===== src/rtl/store_packer_if.sv =====
// store_packer_if: request, packed-write and error signals of the store packer
interface store_packer_if;
  logic        in_valid;
  logic        in_ready;
  logic [31:0] in_addr;
  logic [31:0] in_data;
  logic [1:0]  in_size;
  logic        out_valid;
  logic        out_ready;
  logic [31:0] out_addr;
  logic [3:0]  out_be;
  logic [31:0] out_data;
  logic        err_valid;
  logic [31:0] err_addr;
  modport master (
    output in_valid, in_addr, in_data, in_size, out_ready,
    input  in_ready, out_valid, out_addr, out_be, out_data, err_valid, err_addr
  );
  modport slave (
    input  in_valid, in_addr, in_data, in_size, out_ready,
    output in_ready, out_valid, out_addr, out_be, out_data, err_valid, err_addr
  );
endinterface


===== src/rtl/store_packer.sv =====
// store_packer: aligns sw/sh/sb stores into byte-enabled word writes through a small FIFO
module store_packer #(
  parameter int DEPTH = 2
) (
  input  logic clk,
  input  logic reset,
  store_packer_if.slave bus
);
  localparam int PW = $clog2(DEPTH);
  localparam logic [PW:0] FULL = DEPTH[PW:0];
  logic [PW-1:0] wr_q, wr_d, rd_q, rd_d;
  logic [PW:0]   cnt_q, cnt_d;
  logic [31:0]   addr_q [DEPTH];
  logic [31:0]   addr_d [DEPTH];
  logic [3:0]    be_q [DEPTH];
  logic [3:0]    be_d [DEPTH];
  logic [31:0]   data_q [DEPTH];
  logic [31:0]   data_d [DEPTH];
  logic          err_q, err_d;
  logic [31:0]   err_addr_q, err_addr_d;
  logic          acc, legal, push, pop;
  logic [1:0]    a, sz;
  logic [31:0]   d, pk_data;
  logic [3:0]    pk_be;
  // reset gates in_ready so nothing is accepted while it is asserted
  assign bus.in_ready  = !reset && cnt_q != FULL;
  assign bus.out_valid = cnt_q != '0;
  assign bus.out_addr  = bus.out_valid ? addr_q[rd_q] : '0;
  assign bus.out_be    = bus.out_valid ? be_q[rd_q] : '0;
  assign bus.out_data  = bus.out_valid ? data_q[rd_q] : '0;
  assign bus.err_valid = err_q;
  assign bus.err_addr  = err_addr_q;
  assign a  = bus.in_addr[1:0];
  assign sz = bus.in_size;
  assign d  = bus.in_data;
  // lane alignment, legality check, and FIFO/error next state
  always_comb begin
    legal   = (sz == 2'd0 && a == 2'd0) || (sz == 2'd1 && !a[0]) || sz == 2'd2;
    pk_be   = sz == 2'd0 ? 4'hf : sz == 2'd1 ? (a[1] ? 4'hc : 4'h3) : 4'b0001 << a;
    pk_data = sz == 2'd0 ? d : sz == 2'd1 ? (a[1] ? {d[15:0], 16'h0} : {16'h0, d[15:0]})
                         : {24'h0, d[7:0]} << {a, 3'b000};
    acc     = bus.in_valid && bus.in_ready;
    push    = acc && legal;
    pop     = bus.out_valid && bus.out_ready;
    wr_d    = push ? wr_q + 1'b1 : wr_q;
    rd_d    = pop ? rd_q + 1'b1 : rd_q;
    cnt_d   = cnt_q + {{PW{1'b0}}, push} - {{PW{1'b0}}, pop};
    addr_d  = addr_q;
    be_d    = be_q;
    data_d  = data_q;
    if (push) begin
      addr_d[wr_q] = {bus.in_addr[31:2], 2'b00};
      be_d[wr_q]   = pk_be;
      data_d[wr_q] = pk_data;
    end
    err_d      = acc && !legal;
    err_addr_d = err_d ? bus.in_addr : err_addr_q;
  end
  // state registers; asynchronous reset discards every queued entry
  always_ff @(posedge clk or posedge reset) begin
    if (reset) begin
      wr_q       <= '0;
      rd_q       <= '0;
      cnt_q      <= '0;
      err_q      <= 1'b0;
      err_addr_q <= '0;
      for (int i = 0; i < DEPTH; i++) begin
        addr_q[i] <= '0;
        be_q[i]   <= '0;
        data_q[i] <= '0;
      end
    end else begin
      wr_q       <= wr_d;
      rd_q       <= rd_d;
      cnt_q      <= cnt_d;
      err_q      <= err_d;
      err_addr_q <= err_addr_d;
      addr_q     <= addr_d;
      be_q       <= be_d;
      data_q     <= data_d;
    end
  end
endmodule

===== src/flat_wrapper.sv =====
// flat-port wrapper written by rule: the top's interface ports become plain ports
module store_packer_flat 
#(
  parameter int DEPTH = 2
)
  (clk, reset, bus_in_valid, bus_in_addr, bus_in_data, bus_in_size, bus_out_ready, bus_in_ready, bus_out_valid, bus_out_addr, bus_out_be, bus_out_data, bus_err_valid, bus_err_addr);
  store_packer_if bus_i ();
  input  logic clk;
  input  logic reset;
  input wire logic [$bits(bus_i.in_valid)-1:0] bus_in_valid;
  input wire logic [$bits(bus_i.in_addr)-1:0] bus_in_addr;
  input wire logic [$bits(bus_i.in_data)-1:0] bus_in_data;
  input wire logic [$bits(bus_i.in_size)-1:0] bus_in_size;
  input wire logic [$bits(bus_i.out_ready)-1:0] bus_out_ready;
  output wire logic [$bits(bus_i.in_ready)-1:0] bus_in_ready;
  output wire logic [$bits(bus_i.out_valid)-1:0] bus_out_valid;
  output wire logic [$bits(bus_i.out_addr)-1:0] bus_out_addr;
  output wire logic [$bits(bus_i.out_be)-1:0] bus_out_be;
  output wire logic [$bits(bus_i.out_data)-1:0] bus_out_data;
  output wire logic [$bits(bus_i.err_valid)-1:0] bus_err_valid;
  output wire logic [$bits(bus_i.err_addr)-1:0] bus_err_addr;
  assign bus_i.in_valid = bus_in_valid;
  assign bus_i.in_addr = bus_in_addr;
  assign bus_i.in_data = bus_in_data;
  assign bus_i.in_size = bus_in_size;
  assign bus_i.out_ready = bus_out_ready;
  assign bus_in_ready = bus_i.in_ready;
  assign bus_out_valid = bus_i.out_valid;
  assign bus_out_addr = bus_i.out_addr;
  assign bus_out_be = bus_i.out_be;
  assign bus_out_data = bus_i.out_data;
  assign bus_err_valid = bus_i.err_valid;
  assign bus_err_addr = bus_i.err_addr;
  store_packer #(.DEPTH(DEPTH)) u_core (.clk(clk), .reset(reset), .bus(bus_i));
endmodule

===== config.mk =====
export PLATFORM = ihp-sg13g2
export DESIGN_NAME = store_packer_flat
export DESIGN_NICKNAME = d
export VERILOG_FILES = /design/src/rtl/store_packer_if.sv /design/src/rtl/store_packer.sv /design/src/flat_wrapper.sv
export SDC_FILE = /design/constraint.sdc
export NUM_CORES = 1
export LEC_CHECK = 0
export ABC_CLOCK_PERIOD_IN_PS = 11310
export BUFFER_PORTS_ARGS = -buffer_cell sg13g2_buf_2
export CORE_MARGIN = 22
export CORE_UTILIZATION = 47
export CTS_CLUSTER_DIAMETER = 80
export CTS_CLUSTER_SIZE = 7
export DETAILED_ROUTE_END_ITERATION = 10
export HOLD_SLACK_MARGIN = 0.15
export PLACE_DENSITY = 0.68
export SLEW_MARGIN = 20
export SYNTH_ARGS = -nofsm -noshare
export SYNTH_HDL_FRONTEND = slang
export SYNTH_SLANG_ARGS = --single-unit
export TNS_END_PERCENT = 10

===== constraint.sdc =====
create_clock -name clk -period 11.31 [get_ports clk]
set_clock_uncertainty 0.05 [all_clocks]
set_input_delay 2.262 -clock clk [delete_from_list [all_inputs] [get_ports clk]]
set_output_delay 2.262 -clock clk [all_outputs]
set_load 0.1 [all_outputs]

* After elaboration in Yosys (flattened, before gate mapping)
Cells that the tools add are included.
Word-level totals: bits in registers 173, input bits 70, output and inout port bits 103
Cells by class: $add $sub $neg 4, magnitude comparators 3, eq/ne operators 3, shift operators 2, multiplexer cells 25, bitwise gates (word level) 2, reductions and logical operators 16
Operator list (number):
- $mux 32 | 12
- $bwmux 64 | 2
- $demux 32 s1 | 1
- $mux 4 | 8
- $shl 8x5->32 | 1
- $bwmux 8 | 1
- $logic_and 1x1->1 | 8
- $demux 4 s1 | 1
- $ge 2x2->1 const B | 2
- $logic_not 2->1 | 2
- $not 1->2 | 2
- $shl 1x2->4 const A | 1
- $logic_not 1->1 | 3
- $add 1x1->1 const B | 2
- $add 2x1->2 | 1
- $eq 2x1->1 const B | 1
- $eq 2x2->1 const B | 1
- $logic_or 1x1->1 | 2
- $lt 2x1->1 const B | 1
- $ne 2x2->1 const B | 1
- $reduce_bool 2->1 | 1
- $sub 2x1->2 | 1

* Depth between registers and ports, before layout
Gate-level depths: netlist (run 1).
depth in word-level cells 7, mapped depth 9

* Worst setup path before layout (run 1)
No wires, ideal clock.
path kind input to output, start point input reset, end point output bus_in_ready, arrival 2867 ps, setup slack 6131 ps, stages on the path 1, path buffers 0, path through nor2_1
On the way: word-level cells in the longest chain between the ends 2
RTL lines:
- start: declaration | line flat_wrapper.sv:9 | input logic reset;
- $logic_not 1->1 (no line)
- $logic_and 1x1->1 | line store_packer.sv:26 | assign bus.in_ready = !reset && cnt_q != FULL;
- end: declaration | line flat_wrapper.sv:15 | output wire logic [$bits(bus_i.in_ready)-1:0] bus_in_ready;
Every way passes these cells.

* Worst setup path after layout (run 1)
Same ends and word-level chain as after synthesis.

==> flow_metrics.py, run 1 <==
metrics = {
    "run_status": {
        "status": "finished, violations left",
        "failed_checks": "fanout limit",
    },
    "synth": {
        "synth.avg_cell_area_sq_um": 20.60,
        "synth_area_leader_cell": "dfrbpq_1",
        "synth_top_area_share_pct": 56.54,
        "synth_area_leaders": "dfrbpq_1 57%, mux2_1 20%, nand2b_1 4.3%, nand2_1 4.3%, a21oi_1 4.2%",
        "syn_area_sq_um": 14640,
        "muxShareOfSynthArea_pct": 20.44,
        "synth_comb_area_leader": "multiplexers",
        "ys_warn_count": 1,
        "yosys.area_share.simple_pct": 10.32,
        "yosys.area_share.xor_xnor_pct": 0.3965,
        "synth-compound-area-share_pct": 7.023,
        "synthCells": 711,
        "ys_types": 25,
        "ys_ff_latch": 169,
        "ys_seq_area_share_pct": 56.54,
    },
    "route": {
        "drcViolationCount": 0,
        "via_per_inst": 5.815,
        "vias": 5670,
        "dr.pass1.iters": 4,
        "wl_per_cell_microns": 30.10,
        "wirelength_mm": 29.35,
        "antenna_left": 0,
        "drtIter0Drc": 174,
    },
    "floorplanning": {
        "ios": 173,
        "coreArea_sq_um": 30630,
        "die-width_microns": 220.5,
        "die_area_sq_um": 48630,
        "initial_utilization_pct": 47.81,
        "std_cell_rows": 46,
        "die_h_microns": 220.5,
        "taps": 0,
    },
    "min_path": {
        "min-delay-start": "u_core.wr_q",
        "hp-class": "reg2reg",
    },
    "layout": {
        "design_area_sq_um": 17750,
        "nFillCells": 1555,
        "multi_input_area_sq_um": 5592,
        "n_antenna_cell": 0,
        "final_nets": 1038,
        "syn_to_final_growth_pct": 21.20,
        "utilization_pct": 57.94,
        "layout_common_cells": "170 x buf_2, 169 x dfrbpq_1, 165 x mux2_1, 90 x buf_1, 87 x nand2_1",
        "drive_gt1_share_pct": 22.77,
        "mostFrequentLayoutCell": "buf_2",
        "layout.area.seq_sq_um": 8279,
    },
    "sta": {
        "maxSlewHeadroom_pct": 82.68,
        "finalSetupTns_ns": 0,
        "drv_fanout": 1,
        "finalCritPeriodShare_pct": 43.60,
        "fmax_mhz": 202.8,
        "grt_setup_unrepaired": "no",
        "hold_viol_final": 0,
        "period_needed_ns": 4.931,
        "slew_viol_final": 0,
        "setup_violations": 0,
        "worst_slew_pin_slew_ns": 0.4343,
    },
    "critical_path": {
        "critical_path_arrival_ns": 2.62,
        "crit_family": "buffers and inverters",
        "setup.worst_path.end_class": "output port",
        "crit_top_cell": "buf_2",
        "slowest_stage": "buf_2",
        "timing.rr.start": "u_core.cnt_q[0]",
        "path_buf_inv": 2,
        "max_stage_delay_ns": 0.22,
        "path_max_fanout": 3,
        "critPathRequiredTime_ns": 9.00,
        "startpoint_type": "primary input",
        "crit_start": "reset",
        "cp_cell_sequence": "buf_2 > nor2_1 > buf_2",
        "worstSetupPathType": "in2out",
    },
    "clock_network": {
        "tritoncts": "built",
        "cts_resized": 0,
        "ctsLongestPathBuffers": 3,
        "cts.sinks": 169,
        "hold_buffers": 0,
        "root_buffer": "buf_8",
        "insertion_delay_ns": 0.37,
        "clk_pin_slew_ns": 0.03,
        "cts_setup_buffers": 0,
        "cts_htree_levels": 5,
        "cts_buffers": 49,
    },
    "global_routing": {
        "antenna_found_initial": 0,
        "grt_max_degree": 17,
        "grt_usage_pct": 8.044,
        "grt_pass1_wl_mm": 43.94,
        "grt_pass1_vias": 6182,
        "grt_overflow": 0,
    },
    "power": {
        "total_power_uw": 2549,
        "peakVddDrop_v": 0.002395,
        "power.density_nw_per_um2": 143.6,
        "p_leak_uw": 0.9425,
    },
    "place": {
        "dp_hpwl_mm": 22.98,
        "io_buffer_count": 170,
        "dpl-instance-area_sq_um": 16200,
        "gp_congestion": 0.5814,
    },
    "job": {
        "cap_violations": 0,
    },
}
-- worst paths after layout --
check / end / slack [ns] / cells after the start
max in group asynchronous: u_core.data_q[44] / 7.63 / 8
setup / recovery: bus_in_ready / 6.38 / 3
hold / removal: u_core.wr_q / 0.26 / 1
min in group asynchronous: u_core.addr_q[46] / 2.15 / 2
setup reg to reg: u_core.data_q[33] / 9.50 / 7
hold reg to reg: u_core.wr_q / 0.26 / 1
-- per-layer routing --
metal / vias to the layer above / track usage [%] / wire, microns
Metal2: 2558 / 18.98 / 15030
Metal1: 3065 / - / -
Metal3: 45 / 13.64 / 14040
Metal5: - / 0 / 3
Metal4: 2 / 0.1281 / 280
-- area by class of cell --
class	count	share of cell area, %
Clock buffer	49	8.475
Clock inverter	9	0.2760
Inverter	21	0.6440
Multi-Input combinational cell	465	31.51
Sequential cell	169	46.65
Tie cell	2	0.08178
Timing Repair Buffer	260	12.37
-- synthesized netlist by cell type, drive strengths merged --
library cell  instances
a21oi                68
a221oi                1
a22oi                 9
and2                  1
and3                  1
buf                  55
dfrbpq              169
inv                  21
mux2                165
nand2                87
nand2b               70
nand3b                1
nor2                 18
nor2b                 4
nor3                  1
nor4                  1
o21ai                33
or2                   1
tielo                 1
xnor2                 3
xor2                  1
-- worst reg2reg max path: stages (launching register included) --
cell and delay, ns:
dfrbpq_1 0.23, nand2b_1 0.11, nand2_1 0.09, nor3_2 0.27, buf_1 0.25, buf_1 0.20, buf_1 0.26, mux2_1 0.23
-- state kept, by name, indices dropped and copies added (netlist names) --
signal / cells
u_core.data_q: 64
u_core.bus.err_valid: 1
u_core.cnt_q: 2
u_core.wr_q: 1
u_core.be_q: 8
u_core.addr_q: 60
u_core.bus.err_addr: 32
u_core.rd_q: 1
-- logic make-up after synthesis --
group | count (synthesis)
buf+inv | 76
compound gates | 111
mux | 165
flops | 169
other cells | 1
simple gates | 185
xor+xnor | 4
-- stage by stage --
stage	hold slack [ns]	std cells	setup WS [ns]
floorplan	0.2312	712	5.917
global placement	0.2445	917	6.374
detailed placement	0.2537	917	6.374
CTS	0.2606	975	6.374
global route	0.2674	975	6.356
finish	0.2579	975	6.379
-- report_power, final --
part / total [uW] / switching (uW) / internal, uW
sequential: 1240 / 85.9 / 1150
combinational: 697 / 444 / 253
clock: 615 / 193 / 422
total: 2550 / 723 / 1830
Power figures use the tool's default switching activity.
==> run 2: changes to the inputs <==
Settings changed: ABC_CLOCK_PERIOD_IN_PS 11310 to 4200, PLACE_DENSITY 0.68 to 0.71.
Clock period 11.31 ns to 4.2 ns, I/O delays scaled along.
==> run 2 against run 1 <==
  * The flow still finishes with violations (fanout limit)
  * Sequential power increased to 2.7 times the previous value
  * Wire length increased by 2.4%
  * Setup slack got worse by 4.9 ns
  * First-iteration DRC count decreased by 3.4%
  * Cell count decreased by 0.10%
  * Register-to-register slack got worse by 7.0 ns
  * Core utilization about the same
  * Combinational power increased to 2.7 times the previous value
  * Clock power increased to 2.7 times the previous value
  * Largest power group unchanged
==> flow_metrics.py, run 2 (synthesis results as in run 1) <==
metrics = {
    "global_routing": {
        "grt_usage_pct": 8.215,
        "grt_overflow": 0,
        "use_metal4_pct": 0.1373,
        "globalRoutemetal3Util_pct": 14.42,
        "antenna_found_initial": 0,
        "grt_max_degree": 17,
        "grt_pass1_vias": 6321,
        "top_usage_layer": "Metal2",
        "metal2_usage_pct": 18.75,
        "grt_pass1_wl_mm": 44.88,
    },
    "layout": {
        "utilization_pct": 57.92,
        "drive_gt1_share_pct": 22.79,
        "nFillCells": 1574,
        "largest_register_ffs": 64,
        "multi_input_area_sq_um": 5592,
        "layout_common_cells": "170 x buf_2, 169 x dfrbpq_1, 165 x mux2_1, 89 x buf_1, 87 x nand2_1",
        "final_nets": 1037,
        "n_antenna_cell": 0,
        "layout.area.seq_sq_um": 8279,
        "mostFrequentLayoutCell": "buf_2",
        "syn_to_final_growth_pct": 21.15,
        "design_area_sq_um": 17740,
        "top_register": "u_core.data_q",
    },
    "clock_network": {
        "tritoncts": "built",
        "insertion_delay_ns": 0.37,
        "clk_pin_slew_ns": 0.03,
        "cts_resized": 0,
        "ctsLongestPathBuffers": 3,
        "hold_buffers": 0,
        "root_buffer": "buf_8",
        "cts_htree_levels": 5,
        "cts.sinks": 169,
        "cts_buffers": 49,
        "cts_setup_buffers": 0,
    },
    "place": {
        "gp_congestion": 0.5925,
        "dp_hpwl_mm": 23.52,
        "dpl-instance-area_sq_um": 16190,
        "io_buffer_count": 170,
        "dpl_worst_slack_ns": 1.544,
    },
    "route": {
        "drcViolationCount": 0,
        "antenna_left": 0,
        "dr.pass1.iters": 4,
        "wirelength_mm": 30.06,
        "drtIter0Drc": 168,
        "via_per_inst": 5.881,
        "wl_per_cell_microns": 30.86,
        "vias": 5728,
    },
    "sta": {
        "setup_violations": 0,
        "slew_viol_final": 0,
        "finalCritPeriodShare_pct": 63.68,
        "finalSetupTns_ns": 0,
        "setup_slack_ns": 1.526,
        "maxSlewHeadroom_pct": 79.91,
        "period_needed_ns": 2.674,
        "drv_fanout": 1,
        "grt_setup_unrepaired": "no",
        "hold_viol_final": 0,
        "fmax_mhz": 373.9,
        "worst_slew_pin_slew_ns": 0.5039,
    },
    "floorplanning": {
        "die_area_sq_um": 48630,
        "ios": 173,
        "die-width_microns": 220.5,
        "std_cell_rows": 46,
        "coreArea_sq_um": 30630,
        "initial_utilization_pct": 47.81,
        "die_h_microns": 220.5,
        "taps": 0,
    },
    "critical_path": {
        "path_max_fanout": 8,
        "critPathRequiredTime_ns": 3.31,
        "critical_path_arrival_ns": 1.78,
        "ff2ff_setup_slack_ns": 2.49,
        "worstSetupPathType": "reg2out",
        "setup.worst_path.end_class": "output port",
        "startpoint_type": "flop",
    },
    "run_status": {
        "failed_checks": "fanout limit",
        "status": "finished, violations left",
    },
    "power": {
        "p_leak_uw": 0.9376,
        "power_switching_uw": 1971,
        "seqPwrFrac_pct": 48.4,
        "peakVddDrop_v": 0.004616,
        "clkPwrFrac_pct": 24.1,
        "power.density_nw_per_um2": 388.2,
        "combinationalPowerShare_pct": 27.5,
        "switching_share_pct": 28.62,
        "p_int_uw": 4915,
    },
    "job": {
        "cap_violations": 0,
    },
    "min_path": {
        "hp-class": "reg2reg",
    },
}
==> run 2: changes by cell type in the layout (fill, tap and decap cells not counted) <==
cell	previous run	this run
buf_1	90	89
==> run 2: path summary, 6_finish.rpt <==
path,cells after the start,from,to
max,7,u_core.rd_q,bus_out_addr[3]
min,1,u_core.wr_q,u_core.wr_q
max reg2reg,8,u_core.cnt_q[0],u_core.data_q[20]
min reg2reg,1,u_core.wr_q,u_core.wr_q
max in group asynchronous,6,reset,u_core.data_q[10]
min in group asynchronous,2,reset,u_core.bus.err_addr[18]
==> run 2: worst max-delay path, cell delays in order, from the launching register on <==
cell      delay [ns]
dfrbpq_1        0.25
buf_1           0.19
buf_1           0.19
buf_1           0.19
buf_1           0.19
nand2_1         0.09
a21oi_1         0.08
buf_2           0.23
==> run 2: power groups by stage <==
stage	Combinational [uW]	Clock, uW	Sequential (uW)
CTS	1910	1670	3340
global route	2010	1750	3390
detailed placement	1900	0	3350
global placement	1870	0	3340
floorplan	1310	0	3550
finish	1890	1660	3330
==> run 2: layout make-up <==
cell class,instances,area share [%]
Sequential cell,169,46.67
Multi-Input combinational cell,465,31.52
Timing Repair Buffer,259,12.33
Clock buffer,49,8.478
Inverter,21,0.6443
Clock inverter,9,0.2761
Tie cell,2,0.08182
==> run 2: metal layers <==
metal | part of all wire [%] | vias up | wire length (microns)
Metal5 | 0 | - | 0
Metal1 | - | 3056 | -
Metal4 | 1.6 | 0 | 490
Metal3 | 49 | 74 | 14810
Metal2 | 49 | 2598 | 14760
==> run 2: per-stage QoR <==
stage	hold WS [ns]	total power (uW)	instances
after global routing	0.2713	7146	974
after global placement	0.2548	5219	916
after detailed placement	0.2512	5249	916
after floorplan	0.2312	4857	712
final	0.2513	6887	974
after CTS	0.2572	6921	974
==> run 3: changes to the inputs <==
Settings changed: ABC_CLOCK_PERIOD_IN_PS 4200 to 2500, PLACE_DENSITY 0.71 to 0.68.
Clock period 4.2 ns to 2.5 ns, I/O delays scaled along.
==> run 3 against run 2 <==
  * The run still ends with fanout limit unresolved
  * Cell area increased by 0.71%
  * Register-to-register slack got worse by 1.5 ns
  * Die area is the same
  * Worst hold slack better by 0.0095 ns
  * Sequential share of layout area down 0.33 points
  * Core utilization grew 0.41 points
  * Combinational power rose by 69%
  * Critical path depth is 1 lower
  * Cell count increased by 1.3%
  * Critical path type unchanged
  * Largest power group unchanged
  * Highest routed layer is now Metal5
==> flow_metrics.py, run 3 (synthesis results as in run 1) <==
metrics = {
    "layout": {
        "layout_common_cells": "177 x buf_2, 169 x dfrbpq_1, 165 x mux2_1, 94 x buf_1, 87 x nand2_1",
        "final_nets": 1050,
        "n_antenna_cell": 0,
        "drive_gt1_share_pct": 23.40,
        "design_area_sq_um": 17870,
        "syn_to_final_growth_pct": 22.00,
        "largest_register_ffs": 64,
        "mostFrequentLayoutCell": "buf_2",
        "top_register": "u_core.data_q",
        "final_cells": 987,
    },
    "route": {
        "vias": 5756,
        "wirelength_mm": 30.50,
        "antenna_left": 0,
        "drcViolationCount": 0,
        "wl_per_cell_microns": 30.90,
        "via_per_inst": 5.832,
        "drtIter0Drc": 197,
        "dr.pass1.iters": 4,
    },
    "clock_network": {
        "cts_buffers": 49,
        "clk_pin_slew_ns": 0.03,
        "cts_setup_buffers": 0,
        "hold_buffers": 0,
        "cts_resized": 0,
        "tritoncts": "built",
        "ctsLongestPathBuffers": 3,
        "cts.sinks": 169,
        "cts_htree_levels": 5,
        "root_buffer": "buf_8",
        "insertion_delay_ns": 0.37,
    },
    "global_routing": {
        "grt_pass1_wl_mm": 45.57,
        "antenna_found_initial": 0,
        "grt_overflow": 0,
        "grt_pass1_vias": 6368,
        "grt_max_degree": 17,
        "grt_usage_pct": 8.373,
    },
    "run_status": {
        "status": "finished, violations left",
        "failed_checks": "fanout limit",
    },
    "floorplanning": {
        "initial_utilization_pct": 47.81,
        "die_area_sq_um": 48630,
        "taps": 0,
        "std_cell_rows": 46,
        "ios": 173,
        "die-width_microns": 220.5,
        "die_h_microns": 220.5,
        "coreArea_sq_um": 30630,
    },
    "job": {
        "cap_violations": 0,
    },
    "sta": {
        "finalSetupTns_ns": 0,
        "finalCritPeriodShare_pct": 86.67,
        "grt_setup_unrepaired": "no",
        "period_needed_ns": 2.167,
        "worst_slew_pin_slew_ns": 0.5358,
        "drv_fanout": 1,
        "fmax_mhz": 461.5,
        "hold_viol_final": 0,
        "setup_violations": 0,
        "maxSlewHeadroom_pct": 78.63,
        "slew_viol_final": 0,
    },
    "power": {
        "power.density_nw_per_um2": 648.0,
        "peakVddDrop_v": 0.008865,
        "p_leak_uw": 0.9328,
    },
    "critical_path": {
        "setup.worst_path.end_class": "output port",
        "path_max_fanout": 8,
        "startpoint_type": "flop",
        "worstSetupPathType": "reg2out",
        "critPathRequiredTime_ns": 1.95,
        "critical_path_arrival_ns": 1.62,
    },
    "place": {
        "placedCellCount": 929,
        "gp_congestion": 0.5749,
        "dp_hpwl_mm": 23.90,
        "io_buffer_count": 170,
        "dpl-instance-area_sq_um": 16310,
    },
    "min_path": {
        "hp-class": "reg2reg",
    },
}
## run 3: cell count changes in the layout (fill, tap and decap cells not counted), sizes merged
cell | before | now
buf | 308 | 321
## run 3: final timing paths
| check | slack [ns] | to | from | cells after the start |
|---|---|---|---|---|
| min in group asynchronous | 0.48 | u_core.addr_q[40] | reset | 3 |
| max in group asynchronous | 1.31 | u_core.bus.err_addr[28] | reset | 5 |
| worst max-delay path | 0.33 | bus_out_data[21] | u_core.rd_q | 6 |
| worst min register to register | 0.26 | u_core.wr_q | u_core.wr_q | 1 |
| worst min-delay path | 0.26 | u_core.wr_q | u_core.wr_q | 1 |
| worst max register to register | 1.01 | u_core.data_q[49] | u_core.cnt_q[0] | 6 |
## run 3: per-stage QoR
| stage | util, % | worst slack [ns] | power (uW) | hold slack, ns |
|---|---|---|---|---|
| final | 58.33 | 0.3333 | 11580 | 0.2608 |
| after global routing | 58.33 | 0.1410 | 12040 | 0.2556 |
| after CTS | 58.33 | 0.2690 | 11640 | 0.2612 |
| after detailed placement | 53.26 | 0.5420 | 8828 | 0.2529 |
| after global placement | 53.26 | 0.5771 | 8782 | 0.2472 |
| after floorplan | - | 0.2793 | 8135 | 0.2312 |
## run 3: critical path, stage by stage, from the launching register on
cell	delay (ns)
dfrbpq_1	0.25
buf_1	0.19
buf_1	0.19
buf_1	0.19
nand2_1	0.08
a21oi_1	0.10
buf_2	0.24
## run 3: final cells by class
type                            instances  area (sq um)
Tie cell                                2         14.52
Multi-Input combinational cell        465          5592
Fill cell                            1572         12760
Clock inverter                          9         48.99
Sequential cell                       169          8279
Timing Repair Buffer                  272          2312
Clock buffer                           49          1504
Inverter                               21         116.1
## run 3: layer usage
| metal | wire length, microns | GRT usage, % |
|---|---|---|
| Metal5 | 15 | 0 |
| Metal3 | 14370 | 14.17 |
| Metal2 | 15690 | 19.90 |
| Metal4 | 420 | 0.02745 |
## run 3: report_power, final
part	switching, uW	total [uW]	internal, uW
logic	2040	3190	1150
clock network	887	2800	1910
registers	380	5590	5210
